File: config.mk
export PLATFORM = asap7
export DESIGN_NAME = music_playback_ctrl_flat
export DESIGN_NICKNAME = d
export VERILOG_FILES = /design/src/rtl/music_playback_ctrl_if.sv /design/src/rtl/music_playback_ctrl.sv /design/src/flat_wrapper.sv
export SDC_FILE = /design/constraint.sdc
export NUM_CORES = 1
export LEC_CHECK = 0
export ABC_AREA = 0
export BUFFER_PORTS_ARGS = -buffer_cell BUFx2_ASAP7_75t_R
export CAP_MARGIN = 25
export CORE_MARGIN = 1
export CORE_UTILIZATION = 50
export CORNER = WC
export DETAILED_ROUTE_END_ITERATION = 16
export GPL_TIMING_DRIVEN = 0
export PLACE_DENSITY_LB_ADDON = 0.3
export SLEW_MARGIN = 10
export SYNTH_ARGS = -nofsm -noshare
export SYNTH_HDL_FRONTEND = slang
export SYNTH_SLANG_ARGS = --single-unit
File: constraint.sdc
# times in ps, capacitances in fF
create_clock -name clk -period 963 [get_ports clk]
set_clock_uncertainty 15 [all_clocks]
set_input_delay 96.3 -clock clk [delete_from_list [all_inputs] [get_ports clk]]
set_output_delay 96.3 -clock clk [all_outputs]
set_load 2 [all_outputs]
File: src/rtl/music_playback_ctrl_if.sv
// Control, ROM and audio-sample signals of the playback sequencer.
// master = UI/ROM side, slave = the sequencer itself.
interface music_playback_ctrl_if;
   logic        play;
   logic        pause;
   logic        stop;
   logic        loop_en;
   logic [23:0] start_addr;
   logic [23:0] end_addr;
   logic [23:0] rom_addr;
   logic [7:0]  rom_data;
   logic [7:0]  sample_out;
   logic        sample_valid;
   logic        done;
   logic        busy;
   logic        bad_range;
   logic [1:0]  state;

   modport master (
      output play, pause, stop, loop_en, start_addr, end_addr, rom_data,
      input  rom_addr, sample_out, sample_valid, done, busy, bad_range, state
   );

   modport slave (
      input  play, pause, stop, loop_en, start_addr, end_addr, rom_data,
      output rom_addr, sample_out, sample_valid, done, busy, bad_range, state
   );
endinterface

File: src/rtl/music_playback_ctrl.sv
// Song ROM playback sequencer: steps the ROM address once per sample period
// and registers each byte as an audio sample with a one-cycle valid strobe.
module music_playback_ctrl #(
   parameter int unsigned CLK_DIV = 2500,
   parameter int unsigned CNT_W   = 12,
   parameter logic [7:0]  SILENCE = 8'h80
) (
   input  logic                  clk,
   input  logic                  reset_n,
   music_playback_ctrl_if.slave  bus
);

   typedef enum logic [1:0] {
      ST_IDLE   = 2'b00,
      ST_PLAY   = 2'b01,
      ST_PAUSED = 2'b10,
      ST_DONE   = 2'b11
   } state_t;

   localparam logic [CNT_W-1:0] TICK = CNT_W'(CLK_DIV - 1);

   state_t           st;
   logic [CNT_W-1:0] cnt;
   logic [23:0]      addr;
   logic [23:0]      start_q;
   logic [23:0]      end_q;
   logic [7:0]       sample;
   logic             valid_q;
   logic             done_q;
   logic             bad_q;

   logic             do_start;
   logic             do_resume;
   logic             do_pause;
   logic             run;
   logic             range_ok;

   // Command decode: stop > play > pause; a play held in PLAY masks pause.
   always_comb begin
      do_start  = 1'b0;
      do_resume = 1'b0;
      do_pause  = 1'b0;
      run       = 1'b0;
      if (!bus.stop) begin
         if (bus.play) begin
            do_start  = (st == ST_IDLE) || (st == ST_DONE);
            do_resume = (st == ST_PAUSED);
            run       = (st == ST_PLAY);
         end else begin
            do_pause  = bus.pause && (st == ST_PLAY);
            run       = !bus.pause && (st == ST_PLAY);
         end
      end
   end

   assign range_ok = (bus.end_addr >= bus.start_addr);

   always_ff @(posedge clk or negedge reset_n) begin
      if (!reset_n) begin
         st      <= ST_IDLE;
         cnt     <= '0;
         addr    <= '0;
         start_q <= '0;
         end_q   <= '0;
         sample  <= SILENCE;
         valid_q <= 1'b0;
         done_q  <= 1'b0;
         bad_q   <= 1'b0;
      end else begin
         valid_q <= 1'b0;
         done_q  <= 1'b0;
         bad_q   <= 1'b0;
         if (bus.stop) begin
            st     <= ST_IDLE;
            cnt    <= '0;
            addr   <= '0;
            sample <= SILENCE;
         end else if (do_start) begin
            if (range_ok) begin
               start_q <= bus.start_addr;
               end_q   <= bus.end_addr;
               addr    <= bus.start_addr;
               cnt     <= '0;
               st      <= ST_PLAY;
            end else begin
               bad_q <= 1'b1;
            end
         end else if (do_resume) begin
            st <= ST_PLAY;
         end else if (do_pause) begin
            st <= ST_PAUSED;
         end else if (run) begin
            if (cnt == TICK) begin
               cnt     <= '0;
               sample  <= bus.rom_data;
               valid_q <= 1'b1;
               if (addr != end_q) begin
                  addr <= addr + 24'd1;
               end else if (bus.loop_en) begin
                  addr <= start_q;
               end else begin
                  st     <= ST_DONE;
                  done_q <= 1'b1;
               end
            end else begin
               cnt <= cnt + 1'b1;
            end
         end
      end
   end

   assign bus.rom_addr     = addr;
   assign bus.sample_out   = sample;
   assign bus.sample_valid = valid_q;
   assign bus.done         = done_q;
   assign bus.bad_range    = bad_q;
   assign bus.busy         = (st == ST_PLAY) || (st == ST_PAUSED);
   assign bus.state        = st;

endmodule

File: src/flat_wrapper.sv
// flat-port wrapper written by rule: the top's interface ports become plain ports
module music_playback_ctrl_flat 
#(
   parameter int unsigned CLK_DIV = 2500,
   parameter int unsigned CNT_W   = 12,
   parameter logic [7:0]  SILENCE = 8'h80
)
  (clk, reset_n, bus_play, bus_pause, bus_stop, bus_loop_en, bus_start_addr, bus_end_addr, bus_rom_data, bus_rom_addr, bus_sample_out, bus_sample_valid, bus_done, bus_busy, bus_bad_range, bus_state);
  music_playback_ctrl_if bus_i ();
  input  logic clk;
  input  logic reset_n;
  input wire logic [$bits(bus_i.play)-1:0] bus_play;
  input wire logic [$bits(bus_i.pause)-1:0] bus_pause;
  input wire logic [$bits(bus_i.stop)-1:0] bus_stop;
  input wire logic [$bits(bus_i.loop_en)-1:0] bus_loop_en;
  input wire logic [$bits(bus_i.start_addr)-1:0] bus_start_addr;
  input wire logic [$bits(bus_i.end_addr)-1:0] bus_end_addr;
  input wire logic [$bits(bus_i.rom_data)-1:0] bus_rom_data;
  output wire logic [$bits(bus_i.rom_addr)-1:0] bus_rom_addr;
  output wire logic [$bits(bus_i.sample_out)-1:0] bus_sample_out;
  output wire logic [$bits(bus_i.sample_valid)-1:0] bus_sample_valid;
  output wire logic [$bits(bus_i.done)-1:0] bus_done;
  output wire logic [$bits(bus_i.busy)-1:0] bus_busy;
  output wire logic [$bits(bus_i.bad_range)-1:0] bus_bad_range;
  output wire logic [$bits(bus_i.state)-1:0] bus_state;
  assign bus_i.play = bus_play;
  assign bus_i.pause = bus_pause;
  assign bus_i.stop = bus_stop;
  assign bus_i.loop_en = bus_loop_en;
  assign bus_i.start_addr = bus_start_addr;
  assign bus_i.end_addr = bus_end_addr;
  assign bus_i.rom_data = bus_rom_data;
  assign bus_rom_addr = bus_i.rom_addr;
  assign bus_sample_out = bus_i.sample_out;
  assign bus_sample_valid = bus_i.sample_valid;
  assign bus_done = bus_i.done;
  assign bus_busy = bus_i.busy;
  assign bus_bad_range = bus_i.bad_range;
  assign bus_state = bus_i.state;
  music_playback_ctrl #(.CLK_DIV(CLK_DIV), .CNT_W(CNT_W), .SILENCE(SILENCE)) u_core (.clk(clk), .reset_n(reset_n), .bus(bus_i));
endmodule
File: asap7_excerpts/config.mk
# From asap7/config.mk (excerpt)
# A value set with ?= is a default, which the design's own settings replace.
export DONT_USE_CELLS          = *x1p*_ASAP7* *xp*_ASAP7*
export DONT_USE_CELLS          += SDF* ICG*
export IO_PLACER_H             ?= M4
export IO_PLACER_V             ?= M5
export PLACE_DENSITY ?= 0.60
export MIN_ROUTING_LAYER       ?= M2
export MIN_CLK_ROUTING_LAYER   ?= M4
export MAX_ROUTING_LAYER       ?= M7
File: asap7_excerpts/tech.lef
# From asap7/lef/asap7_tech_1x_201209.lef (excerpt)
LAYER M2
  TYPE ROUTING ;
  DIRECTION HORIZONTAL ;
  WIDTH 0.018 ;
  PITCH 0.045 0.036 ;
END M2
LAYER M3
  TYPE ROUTING ;
  DIRECTION VERTICAL ;
  PITCH 0.036 ;
  WIDTH 0.018 ;
END M3
LAYER M4
  TYPE ROUTING ;
  DIRECTION HORIZONTAL ;
  PITCH 0.048 ;
  WIDTH 0.024 ;
END M4
LAYER M5
  TYPE ROUTING ;
  DIRECTION VERTICAL ;
  PITCH 0.048 ;
  WIDTH 0.024 ;
END M5
LAYER M6
  TYPE ROUTING ;
  DIRECTION HORIZONTAL ;
  PITCH 0.064 ;
  WIDTH 0.032 ;
END M6
LAYER M7
  TYPE ROUTING ;
  DIRECTION VERTICAL ;
  PITCH 0.064 ;
  WIDTH 0.032 ;
  TYPE ROUTING ;
  DIRECTION VERTICAL ;
END M7
# From asap7/lef/asap7sc7p5t_28_R_1x_220121a.lef (excerpt)
SITE asap7sc7p5t
  CLASS CORE ;
  SIZE 0.054 BY 0.270 ;
END asap7sc7p5t
File: asap7_excerpts/setRC.tcl
# From asap7/setRC.tcl (excerpt)
# Resistance in kohm and capacitance in fF, per um of wire. Final timing uses extracted values instead.
set_layer_rc -layer M2 -resistance 4.62311E-02 -capacitance 1.84542E-01
set_layer_rc -layer M3 -resistance 3.63251E-02 -capacitance 1.53955E-01
set_layer_rc -layer M4 -resistance 2.03083E-02 -capacitance 1.89434E-01
set_layer_rc -layer M5 -resistance 1.93005E-02 -capacitance 1.71593E-01
set_layer_rc -layer M6 -resistance 1.18619E-02 -capacitance 1.76146E-01
set_layer_rc -layer M7 -resistance 1.25311E-02 -capacitance 1.47030E-01
set_wire_rc -signal -resistance 3.23151E-02 -capacitance 1.73323E-01
set_wire_rc -clock -resistance 5.13971E-02 -capacitance 1.44549E-01
File: asap7_excerpts/cells.lib
/* Parts of the Liberty data used for synthesis and timing (excerpt, values as in the source). It
   holds, for a selection of cell families, the type with the most total area after synthesis (run
   1). Some cells of the worst setup path after layout (run 1) are included. Some of that path's
   arcs have their delay table, in full. The other tables are samples, cut to their first index
   points. All files have the units and conditions of the first. Other cells, attributes and tables
   are omitted. */
/* asap7/lib/NLDM/asap7sc7p5t_INVBUF_RVT_SS_nldm_220122.lib.gz */
library (asap7sc7p5t_INVBUF_RVT_SS_nldm_211120) {
  delay_model : table_lookup;
  capacitive_load_unit (1,ff);
  leakage_power_unit : "1pW";
  time_unit : "1ps";
  voltage_unit : "1V";
  nom_temperature : 100;
  nom_voltage : 0.63;
  operating_conditions (PVT_0P63V_100C) {
    process : 1;
    temperature : 100;
    voltage : 0.63;
  }
  lu_table_template (delay_template_7x7_x1) {
    variable_1 : input_net_transition;
    variable_2 : total_output_net_capacitance;
  }
  cell (BUFx6f_ASAP7_75t_R) {
    area : 0.1458;
    pin (Y) {
      direction : output;
      function : "A";
      timing () {
        related_pin : "A";
        timing_sense : positive_unate;
        timing_type : combinational;
        cell_fall (delay_template_7x7_x1) {
          index_1 ("5, 10, 20, 40, 80, 160, 320");
          index_2 ("2.88, 5.76, 11.52, 23.04, 46.08, 92.16, 184.32");
          values ( \
            "23.4347, 26.8166, 32.4494, 42.4492, 61.4884, 99.0754, 174.014", \
            "25.3251, 28.6431, 34.2268, 44.2316, 63.2571, 100.827, 175.808", \
            "28.8082, 32.1925, 37.8381, 47.8333, 66.8814, 104.484, 179.415", \
            "35.6888, 39.0962, 44.7122, 54.6717, 73.7153, 111.175, 186.126", \
            "45.8207, 49.4843, 55.4354, 65.6246, 84.6795, 122.125, 197.015", \
            "59.1864, 63.2342, 69.599, 80.1976, 99.4632, 136.81, 211.456", \
            "76.2117, 80.7925, 87.8708, 99.0524, 118.571, 156.154, 230.7" \
          );
        }
      }
    }
    pin (A) {
      direction : input;
      capacitance : 1.11924;
    }
  }
}
/* asap7/lib/NLDM/asap7sc7p5t_OA_RVT_SS_nldm_211120.lib.gz */
library (asap7sc7p5t_OA_RVT_SS_nldm_211120) {
  cell (OA21x2_ASAP7_75t_R) {
    area : 0.10206;
    leakage_power () {
      value : 2495.68;
    }
    pin (Y) {
      direction : output;
      function : "(A1 * B) + (A2 * B)";
    }
    pin (A1) {
      direction : input;
      capacitance : 0.513005;
    }
    pin (A2) {
      direction : input;
      capacitance : 0.542924;
    }
    pin (B) {
      direction : input;
      capacitance : 0.531608;
    }
  }
}
/* asap7/lib/NLDM/asap7sc7p5t_SEQ_RVT_SS_nldm_220123.lib */
library (asap7sc7p5t_SEQ_RVT_SS_nldm_220123) {
  power_lut_template (passive_power_template_7x1) {
    variable_1 : input_transition_time;
  }
  cell (DFFASRHQNx1_ASAP7_75t_R) {
    area : 0.37908;
    leakage_power () {
      value : 4004.39;
    }
    pin (QN) {
      direction : output;
      function : "IQN";
    }
    pin (CLK) {
      direction : input;
      capacitance : 0.433982;
      internal_power () {
        when : "(!D * !RESETN * !SETN * !QN)";
        rise_power (passive_power_template_7x1) {
          index_1 ("5, 10");
          values ( \
            "0.212268, 0.210696" \
          );
        }
      }
    }
    pin (D) {
      direction : input;
      capacitance : 0.527811;
    }
    pin (RESETN) {
      direction : input;
      capacitance : 0.704025;
    }
    pin (SETN) {
      direction : input;
      capacitance : 1.02641;
    }
    ff (IQN,IQNN) {
      clear : "!SETN";
      clocked_on : "CLK";
      next_state : "!D";
      preset : "!RESETN";
    }
  }
}
/* asap7/lib/NLDM/asap7sc7p5t_SIMPLE_RVT_SS_nldm_211120.lib.gz */
library (asap7sc7p5t_SIMPLE_RVT_SS_nldm_211120) {
  lu_table_template (delay_template_7x7_x1) {
    variable_1 : input_net_transition;
    variable_2 : total_output_net_capacitance;
  }
  power_lut_template (power_template_7x7_x1) {
    variable_1 : input_transition_time;
    variable_2 : total_output_net_capacitance;
  }
  cell (NAND2x1_ASAP7_75t_R) {
    area : 0.08748;
    leakage_power () {
      value : 1019.9;
    }
    pin (Y) {
      direction : output;
      function : "(!A) + (!B)";
      internal_power () {
        related_pin : "B";
        rise_power (power_template_7x7_x1) {
          index_1 ("5, 10");
          index_2 ("0.72, 1.44");
          values ( \
            "0.154834, 0.159677", \
            "0.148475, 0.154539" \
          );
        }
      }
    }
    pin (A) {
      direction : input;
      capacitance : 0.924899;
    }
    pin (B) {
      direction : input;
      capacitance : 0.924444;
    }
  }
  cell (OR4x1_ASAP7_75t_R) {
    area : 0.10206;
    pin (Y) {
      direction : output;
      function : "(A) + (B) + (C) + (D)";
      timing () {
        related_pin : "C";
        timing_sense : positive_unate;
        timing_type : combinational;
        cell_fall (delay_template_7x7_x1) {
          index_1 ("5, 10, 20, 40, 80, 160, 320");
          index_2 ("0.72, 1.44, 2.88, 5.76, 11.52, 23.04, 46.08");
          values ( \
            "55.8305, 62.1563, 72.2673, 88.9718, 118.536, 174.891, 286.385", \
            "56.8317, 63.1459, 73.2411, 89.9646, 119.531, 175.885, 287.384", \
            "58.7006, 65.0076, 75.1061, 91.827, 121.428, 177.756, 289.253", \
            "62.1578, 68.4598, 78.5703, 95.2756, 124.853, 181.19, 292.716", \
            "68.5641, 74.97, 85.1382, 101.969, 131.607, 187.915, 299.43", \
            "77.4539, 84.1589, 94.863, 112.248, 142.525, 199.155, 310.546", \
            "92.0786, 99.2649, 110.555, 128.498, 159.276, 216.44, 328.729" \
          );
        }
      }
    }
    pin (A) {
      direction : input;
      capacitance : 0.553988;
    }
    pin (B) {
      direction : input;
      capacitance : 0.50988;
    }
    pin (C) {
      direction : input;
      capacitance : 0.505853;
    }
    pin (D) {
      direction : input;
      capacitance : 0.524946;
    }
  }
}
; ---- Word-level counts from Yosys, hierarchy flattened
; Index checks and enable logic that the tools add are counted.
[word_totals]
in_bits = 62
reg_bits = 97
output_inout_bits = 38
[classes]
muxes = 56
eq_ne = 13
n_reduce_logical = 18
magnitude_cmp = 1
add_sub_neg = 2
bitwise = 1
[op_table]
columns = cell, count
row1 = $mux W24, 9
row2 = $mux W12, 7
row3 = $mux W8, 6
row4 = $mux W1, 25
row5 = $add A24 B1 Y24 const B, 1
row6 = $ge A24 B24 Y1, 1
row7 = $ne A24 B24 Y1, 1
row8 = $mux W2, 9
row9 = $add A12 B1 Y12 const B, 1
row10 = $eq A12 B12 Y1 const B, 1
row11 = $ne A5 B2 Y1 const B, 2
row12 = $reduce_and A5 Y1, 2
row13 = $reduce_bool A5 Y1, 2
row14 = $ne A2 B2 Y1 const B, 3
row15 = $ne A3 B2 Y1 const B, 2
row16 = $reduce_and A6 Y1, 1
row17 = $reduce_bool A3 Y1, 2
row18 = $eq A2 B2 Y1 const B, 2
row19 = $reduce_and A4 Y1, 1
row20 = $reduce_bool A2 Y1, 2
row21 = $reduce_bool A4 Y1, 1
row22 = $ne A3 B3 Y1 const B, 1
row23 = $reduce_and A3 Y1, 1
row24 = $eq A2 B1 Y1 const B, 1
row25 = 5 further kinds, 7

; ---- Longest topological paths before layout
; Gate-level depths: netlist (run 1).
[depth]
depth_word = 9
ltp_mapped = 12
mapped_depth_nobuf = 9

; ---- Worst setup path after synthesis (run 1)
; Ideal clock, no wire load.
[synth_timing]
kind = reg2reg
from = register u_core.addr[9] (netlist: u_core.bus.rom_addr[9])
to = register u_core.addr[13] (netlist: u_core.bus.rom_addr[13])
stages_incl_launch_ff = 12
t_arrival_ps = 589.0
n_path_buf = 3
setup_ps = 34.5
path_slack_ps = 324.5
path_cell_list = DFFASRHQNx1 XOR2x2 OR4x1 OR4x1 OR2x2 BUFx6f OR3x1 AND3x1 BUFx6f NAND2x2 BUFx6f AO22x2
[synth_via]
elab_chain_cells = 8
word_cells_on_any_way = 11
[synth_rtl]
columns = item, line_no
row1 = "start, declared", music_playback_ctrl.sv:24  ; logic [23:0] addr;
row2 = "start signal, assigned", music_playback_ctrl.sv:82  ; addr <= bus.start_addr;
row3 = "start signal, assigned", music_playback_ctrl.sv:98  ; addr <= addr + 24'd1;
row4 = "start signal, assigned", music_playback_ctrl.sv:100  ; addr <= start_q;
row5 = $add A24 B1 Y24 or $ne A24 B24 Y1 (tied branches), "music_playback_ctrl.sv:98, music_playback_ctrl.sv:97"
row6 = $mux W24, music_playback_ctrl.sv:97  ; if (addr != end_q) begin
row7 = $mux W24, music_playback_ctrl.sv:93  ; if (cnt == TICK) begin
row8 = $mux W24, music_playback_ctrl.sv:92  ; end else if (run) begin
row9 = $mux W24, music_playback_ctrl.sv:90  ; end else if (do_pause) begin
row10 = $mux W24, music_playback_ctrl.sv:88  ; end else if (do_resume) begin
row11 = $mux W24, music_playback_ctrl.sv:78  ; end else if (do_start) begin
row12 = $mux W24, music_playback_ctrl.sv:73  ; if (bus.stop) begin
; Several ways; a longest one is shown, not always the timed one. The select of a mux whose other input is x is not followed.
; A chain may end at the register's enable or synchronous reset.

; ---- Worst setup path after layout (run 1)
[layout_timing]
from = register u_core.addr[10] (netlist: u_core.bus.rom_addr[10])
to = register u_core.addr[22] (netlist: u_core.bus.rom_addr[22])
; The elaborated chain is that of the path after synthesis.

; ---- Use of the excerpt's cells after synthesis (run 1)
[synth_cell_usage]
columns = cell, count, area_um2
row1 = DFFASRHQNx1, 97, 36.771
row2 = NAND2x1, 64, 5.599
row3 = OA21x2, 54, 5.511
row4 = OR4x1, 19, 1.939
row5 = BUFx6f, 4, 0.583
row6 = types not in the excerpt (41), 437, 43.230
row7 = all cells, 675, 93.633

; ---- Cell delays on the worst setup path of the routed design (run 1)
; Extracted parasitics: loads include the wires, and delays are computed at the effective capacitance, not at the whole load.
[layout_path_start]
kind = reg2reg
launch_clock_arrival_ps = 96.2
[layout_arcs]
columns = cell, pins, edge_in_out, input_wire_delay_ps, input_slew_ps, fanout, load_fF, cell_delay_ps, t_out_ps
row1 = DFFASRHQNx1, CLK to QN, rise to fall, 0.0, 42.1, 6, 5.28, 133.6, 229.8
row2 = XOR2x2, A to Y, fall to fall, 0.8, 85.8, 1, 0.57, 59.5, 290.1
row3 = OR4x1, B to Y, fall to fall, 0.0, 16.3, 1, 1.55, 62.5, 352.7
row4 = OR4x1, C to Y, fall to fall, 0.3, 31.3, 7, 6.28, 96.0, 449.1
row5 = OR2x2, A to Y, fall to fall, 1.2, 79.9, 1, 1.13, 50.9, 501.1
row6 = BUFx6f, A to Y, fall to fall, 0.0, 17.7, 8, 8.53, 33.6, 534.7
row7 = OR3x1, B to Y, fall to fall, 0.8, 23.0, 2, 1.11, 49.2, 584.7
row8 = AND3x1, C to Y, fall to fall, 0.1, 23.5, 1, 1.14, 31.0, 615.8
row9 = BUFx6f, A to Y, fall to fall, 0.0, 16.7, 10, 9.32, 33.4, 649.3
row10 = NAND2x2, B to Y, fall to rise, 2.2, 25.9, 6, 7.40, 39.1, 690.6
row11 = BUFx6f, A to Y, rise to rise, 1.1, 70.1, 10, 9.22, 47.1, 738.8
row12 = AO22x2, A2 to Y, rise to rise, 1.7, 30.9, 1, 0.78, 37.7, 778.2
[layout_path_end]
t_arrival_ps = 778.3
required_time_ps = 1015.7
path_slack_ps = 237.4

==> results of run 1 <==
## worst max path at each step
stage	startpoint	depth (start not counted)	to
3_5_place_dp	u_core.bus.rom_addr[9]	11	u_core.bus.rom_addr[22]
3_3_place_gp	u_core.bus.rom_addr[9]	11	u_core.bus.rom_addr[16]
4_1_cts	u_core.bus.rom_addr[9]	11	u_core.bus.rom_addr[22]
6_report	u_core.bus.rom_addr[10]	11	u_core.bus.rom_addr[22]
2_1_floorplan	u_core.bus.rom_addr[9]	11	u_core.bus.rom_addr[13]
5_1_grt	u_core.bus.rom_addr[9]	11	u_core.bus.rom_addr[22]
## cells by family after synthesis
family	count (synthesis)
AO/OA/AOI/OAI	209
XOR/XNOR	46
adder cells (fa/ha/maj)	2
buffers and inverters	134
flip-flops	97
other	1
AND/OR/NAND/NOR	186
## flip-flops by register name (all words and copies together) (netlist names)
name	count
u_core.bus.rom_addr	24
u_core.end_q	24
u_core.start_q	24
u_core.cnt	12
u_core.bus.sample_out	8
u_core.bus.state	2
u_core.bus.bad_range	1
u_core.bus.done	1
u_core.bus.sample_valid	1
## where the power goes
group / internal (mW) / switching, mW
registers: 0.120 / 0.0276
clock network: 0.0204 / 0.0303
logic: 0.0864 / 0.0645
## what timing repair did
item | 4_1_cts | 5_1_grt
hold buffers | 1 | 1
gates resized for setup | 0 | 0
endpoints found under the setup margin | 0 | 0
hold endpoints to repair | 18 | 1
## per-layer routing
metal	track usage [%]	up-vias	wire length (um)
M3	23.3	517	1150
M6	0	0	0
M5	3.03	0	69
M2	25.9	4055	796
M1	-	2633	-
M7	0	-	0
M4	2.45	67	249
## placed cells by master, fill, tap and decap left out, types with 2 or more instances in the layout
cell           n
BUFx2        139
DFFASRHQNx1   97
TIEHIx1       97
INVx1         88
NAND2x1       64
OA21x2        54
AO21x1        44
OR3x1         34
OA211x2       27
XOR2x2        24
XNOR2x2       20
OAI21x1       20
OR4x1         19
AND3x1        19
AOI21x1       18
NOR2x1        17
OR2x2         12
AO22x1        10
BUFx4          9
AOI22x1        6
OR5x1          6
AO22x2         6
AOI211x1       5
BUFx6f         4
BUFx3          4
AO32x1         4
AND2x2         4
AO31x2         4
OAI22x1        3
AO221x1        3
AND4x1         3
OA22x2         2
NAND3x1        2
MAJx2          2
AND5x1         2
INVx3          2
BUFx16f        2
## final cells by class
cell class / instances / share of cell area, %
multi-input cells: 443 / 44.4
tie cells: 97 / 3.84
inverters: 89 / 3.54
plain buffers: 45 / 3.50
well taps: 100 / 2.64
repair buffers: 103 / 7.29
flip-flops and latches: 97 / 33.3
clock inverters: 2 / 0.132
clock buffers: 14 / 1.28
## per-stage QoR
step,area [um2],power (mW),util [%],setup slack (ps)
6_report,110,0.350,60.1,237
5_1_grt,110,0.361,60.1,228
4_1_cts,110,0.349,60.0,250
3_5_place_dp,109,0.300,59.1,260
3_3_place_gp,108,0.298,58.8,259
2_1_floorplan,97.8,0.267,-,324
## worst register-to-register path: cells and delay by family (launching register included)
family | cells | stage delay [ps]
xor+xnor | 1 | 60
compound gates | 1 | 39
buf+inv | 3 | 115
flops | 1 | 134
simple gates | 6 | 333
==> reports/results.txt, run 1 <==
Leakage -> 1080 nW
type of origin of the critical path -> flip-flop
Area growth syn-to-layout -> 17.9%
fin crit share -> 75.3%
hold path startpoint -> bus_end_addr[9]
RSZ-0062 raised after global routing -> no
post-DP HPWL -> 1710 um
CP required -> 1016 ps
Synth top area share -> 39.3%
clock edge transition at the registers on the reported setup and hold paths -> 42 ps
CP Cell Sequence -> XOR2x2, OR4x1, OR4x1, OR2x2, BUFx6f, OR3x1, AND3x1, BUFx6f, NAND2x2, BUFx6f, AO22x2
Pins Over Slew Limit -> 0
GRT Util Overall -> 11.2%
Async S/R FF share, synth -> 100%
DR vias -> 7272
Pre-antenna DRT Iters -> 3
peak supply drop -> 853 uV
WS Path Type -> flip-flop to flip-flop
# fillers -> 1018
sequential fraction of the synthesis area -> 39.3%
CTS tree -> built
cells after synthesis -> 675
worst-skew pair later-pin latency -> 97 ps
synth warn -> 1
DRT iter0 DRCs -> 186
ANT cells -> 0
synth cell count leaders -> DFFASRHQNx1 (97), INVx1 (88), NAND2x1 (64)
Setup Buffers After CTS -> 0
Top FF cell, synth -> DFFASRHQNx1
most used cell, CP -> BUFx6f
Hold EP -> u_core.end_q[9]
WL final -> 2260 um
Wirelength per Cell -> 2.28 um
pwr dens -> 3170 nW/um2
Avg Cell Area, Syn -> 0.139 um2
global route overflow -> 0
# placed instances -> 972
Synth area leaders -> DFFASRHQNx1 (39%), NAND2x1 (6.0%), OA21x2 (5.9%), AO21x1 (4.1%), INVx1 (4.1%)
reg2reg path depth -> 11
layout cell share with drive strength beyond 1 -> 36.5%
Worst Hold Class -> primary input to flip-flop
Reg2Reg Capture Point -> u_core.bus.rom_addr[22]
Core ar. -> 184 um2
clk root buf -> BUFx4
minimum clock period -> 726 ps
post-synthesis compound-gate area fraction -> 25.7%
Crit. End Element -> flip-flop
status -> finished clean
fraction of the mapped netlist area in adder cells -> 0.280%
input/output buffers -> 99
CP peak stage delay -> 134 ps
Critical Path Fanout Max -> 10
Final Non-Filler Cells -> 990
initial core utilization -> 51.0%
Fin Hold WS -> 15.2 ps
Final ANT Viol Nets -> 0
Reg2Reg Launch Point -> u_core.bus.rom_addr[10]
Bufs and invs on worst path -> 3
Hold Path Depth -> 2
register bit total from synthesis -> 97
DIE WIDTH -> 15.7 um
XOR/XNOR Fraction of Synth Area -> 7.91%
leading area contributor after synthesis -> DFFASRHQNx1
Die Height -> 15.7 um
Rows -> 50
Arrival @ worst endpoint -> 778 ps
Slew headroom -> 55.1%
CTS Buffer Depth -> 2
setup TNS -> 0 ps
Reg2Reg Setup Slack -> 237 ps
sequential cell area -> 36.8 um2
die footprint -> 246 um2
largest net degree at the start of global routing -> 43
Peak Freq -> 1.38 GHz
GP Congestion -> 0.609
CP top delay family -> simple AND/OR/NAND/NOR gates
Worst Tran Pin Value -> 144 ps
largest family of logic cells by synthesized area -> compound AO/OA/AOI/OAI gates
global-route wire length before repair -> 3450 um
synth unique cells -> 46
Nets -> 947
final hold violation count -> 0
Multi-input gate area -> 49.0 um2
count leader, synth -> DFFASRHQNx1
post-synthesis simple-gate area fraction -> 18.5%
Vias per Instance -> 7.35
TritonCTS buffer count -> 9
max_cap viols -> 0
io pins -> 100
vias in the first global route -> 6499
CTS sink cnt -> 97
final setup violation count -> 0
DRC viols -> 0
H-tree depth -> 3
post-synthesis cell area -> 93.6 um2
Critical-path top delay cell -> DFFASRHQNx1
Power figures use the tool's default switching activity.
==> run 2, diff against run 1 <==
==> constraint.sdc (replaced) <==
# times in ps, capacitances in fF
create_clock -name clk -period 680 [get_ports clk]
set_clock_uncertainty 15 [all_clocks]
set_input_delay 68 -clock clk [delete_from_list [all_inputs] [get_ports clk]]
set_output_delay 68 -clock clk [all_outputs]
set_load 2 [all_outputs]
==> run 2 against run 1 <==
Net effect:
- power increased by 44%
- worst setup slack lost 220 ps
- routed wire length up 3.1%
- via count is 4.0% higher
- sequential power grew 39%
- maximum frequency grew 8.9%
- combinational power is 51% higher
- sequential share of layout area is 1.5 points lower
- cell area rose by 4.8%
==> reports/results.txt, run 2 (synthesis gave the netlist of run 1 again) <==
status -> finished clean
power consumption -> 506 uW (+44%)
fin crit share -> 98.0% (+23 points)
GRT Util Overall -> 11.6% (+0.33 points)
Nets -> 1017 (+7.4%)
final setup violation count -> 0 (unchanged)
clock edge transition at the registers on the reported setup and hold paths -> 43 ps (about the same)
CTS sink cnt -> 97 (unchanged)
reg2reg path depth -> 8 (-3)
Final ANT Viol Nets -> 0 (unchanged)
global-route wire length before repair -> 3570 um (+3.4%)
largest net degree at the start of global routing -> 43 (unchanged)
CP required -> 732 ps (-283 ps)
RSZ-0062 raised after global routing -> no
DR vias -> 7562 (+4.0%)
CTS Buffer Depth -> 2 (unchanged)
Reg2Reg Launch Point -> u_core.bus.rom_addr[0]
die footprint -> 246 um2 (unchanged)
most used cell, CP -> OR5x1
post-DP HPWL -> 1710 um (unchanged)
most common cell after layout, fill and taps aside -> BUFx2
Worst Hold Class -> primary input to flip-flop
peak supply drop -> 1190 uV (+40%)
Rows -> 50 (unchanged)
DRT iter0 DRCs -> 184 (-1.1%)
Die Height -> 15.7 um (unchanged)
Reg2Reg Setup Slack -> 14 ps (-224 ps)
worst-skew pair later-pin latency -> 97 ps (about the same)
Hold EP -> u_core.start_q[13]
DR WL M4 -> 262 um (+5.2%)
Wirelength per Cell -> 2.20 um (-3.7%)
Arrival @ worst endpoint -> 719 ps (-59 ps)
Pins Over Slew Limit -> 0 (unchanged)
minimum clock period -> 666 ps (-59.1 ps)
hold path startpoint -> bus_start_addr[13]
DIE WIDTH -> 15.7 um (unchanged)
Leakage -> 1160 nW (+6.9%)
H-tree depth -> 3 (unchanged)
# placed instances -> 972 (unchanged)
global route overflow -> 0 (unchanged)
Final Non-Filler Cells -> 1060 (+7.1%)
Core ar. -> 184 um2 (unchanged)
Critical-path top delay cell -> DFFASRHQNx1
CTS tree -> built
layout cell share with drive strength beyond 1 -> 41.4% (+4.8 points)
Vias per Instance -> 7.13 (-2.9%)
final hold violation count -> 0 (unchanged)
ANT cells -> 0 (unchanged)
initial core utilization -> 51.0% (unchanged)
Pre-antenna DRT Iters -> 4 (+1)
clk root buf -> BUFx4
WL final -> 2330 um (+3.1%)
GP Congestion -> 0.609 (unchanged)
CP Cell Sequence -> OR5x1, OR5x1, OR3x1, OR4x1, XNOR2x1, OA211x2, AOI21x1, AO22x2
most frequent cells in the layout -> BUFx2 (207), DFFASRHQNx1 (97), TIEHIx1 (97)
Peak Freq -> 1.50 GHz (+8.9%)
TritonCTS buffer count -> 9 (unchanged)
Critical Path Fanout Max -> 6 (-4)
Reg2Reg Capture Point -> u_core.bus.rom_addr[22]
Slew headroom -> 54.9% (-0.17 points)
type of origin of the critical path -> flip-flop
WS Path Type -> flip-flop to flip-flop
pwr dens -> 4380 nW/um2 (+38%)
input/output buffers -> 99 (unchanged)
vias in the first global route -> 6779 (+4.3%)
max_cap viols -> 0 (unchanged)
Crit. End Element -> flip-flop
Worst Tran Pin Value -> 144 ps (+0.547 ps)
Area growth syn-to-layout -> 23.5%
setup TNS -> 0 ps (unchanged)
Hold Path Depth -> 3 (+1)
WL M3 -> 1180 um (+2.9%)
wl on M2 -> 807 um (+1.4%)
io pins -> 100 (unchanged)
CP peak stage delay -> 124 ps (-9 ps)
DRC viols -> 0 (unchanged)
## run 2: cell count changes in the layout (fill, tap and decap cells not counted)
cell and change:
OR2x2 -1, BUFx3 +2, OR4x2 +2, OR2x6 +1, BUFx2 +68, OR4x1 -2
## run 2: worst max path at each step
stage                           startpoint                      end  slack (ps)  cells after the start
finish              u_core.bus.rom_addr[0]  u_core.bus.rom_addr[22]          14                      8
global placement    u_core.bus.rom_addr[9]  u_core.bus.rom_addr[16]         -24                     11
detailed placement  u_core.bus.rom_addr[9]  u_core.bus.rom_addr[22]         -23                     11
CTS                 u_core.bus.rom_addr[8]   u_core.bus.rom_addr[0]         0.6                     12
global route           u_core.bus.state[1]            u_core.cnt[6]           5                      9
floorplan           u_core.bus.rom_addr[9]  u_core.bus.rom_addr[13]          41                     11
## run 2: layer usage
metal	vias to the layer above	part of all wire (%)	track usage (%)
M7	-	0	0
M6	0	0	0
M5	0	3.5	3.30
M4	71	11	2.57
M3	564	51	24.1
M2	4154	35	26.4
M1	2773	-	-
## run 2: timing repair
| action | 4_1_cts | 5_1_grt |
|---|---|---|
| pin swaps | 2 | 4 |
| setup buffers | 10 | 13 |
| gates resized for setup | 4 | 4 |
| hold buffers | 48 | 1 |
| gates cloned | 1 | 0 |
| hold endpoints to repair | 64 | 15 |
| setup endpoints to repair | 22 | 16 |
## run 2: cell type report
class | count | area [um2]
repair buffers | 174 | 13.3
fillers | 1000 | 68.1
inverters | 89 | 3.91
tie cells | 97 | 4.24
clock inverters | 2 | 0.146
flip-flops and latches | 97 | 36.8
plain buffers | 44 | 3.73
well taps | 100 | 2.92
multi-input cells | 443 | 49.2
clock buffers | 14 | 1.41
## run 2: worst max-delay path, delay by kind of cell (launching register included)
family	cells	cell delay (ps)
xor+xnor	1	34
compound gates	3	106
simple gates	4	355
flops	1	124
## run 2: through the flow
step | instance area (um2) | utilization, % | hold slack, ps | worst slack, ps
finish | 116 | 62.9 | 14.7 | 13.5
global route | 116 | 62.9 | 6.73 | 4.76
CTS | 115 | 62.4 | 0.211 | 0.595
detailed placement | 109 | 59.1 | 65.1 | -23.4
global placement | 108 | 58.8 | 74.9 | -24.0
floorplan | 97.8 | - | 10.2 | 41.5
## run 2: power by group
part	total (mW)	internal, mW	switching [mW]
clock	0.0717	0.0289	0.0427
combinational	0.229	0.130	0.0976
sequential	0.206	0.170	0.0358
total	0.506	0.329	0.176
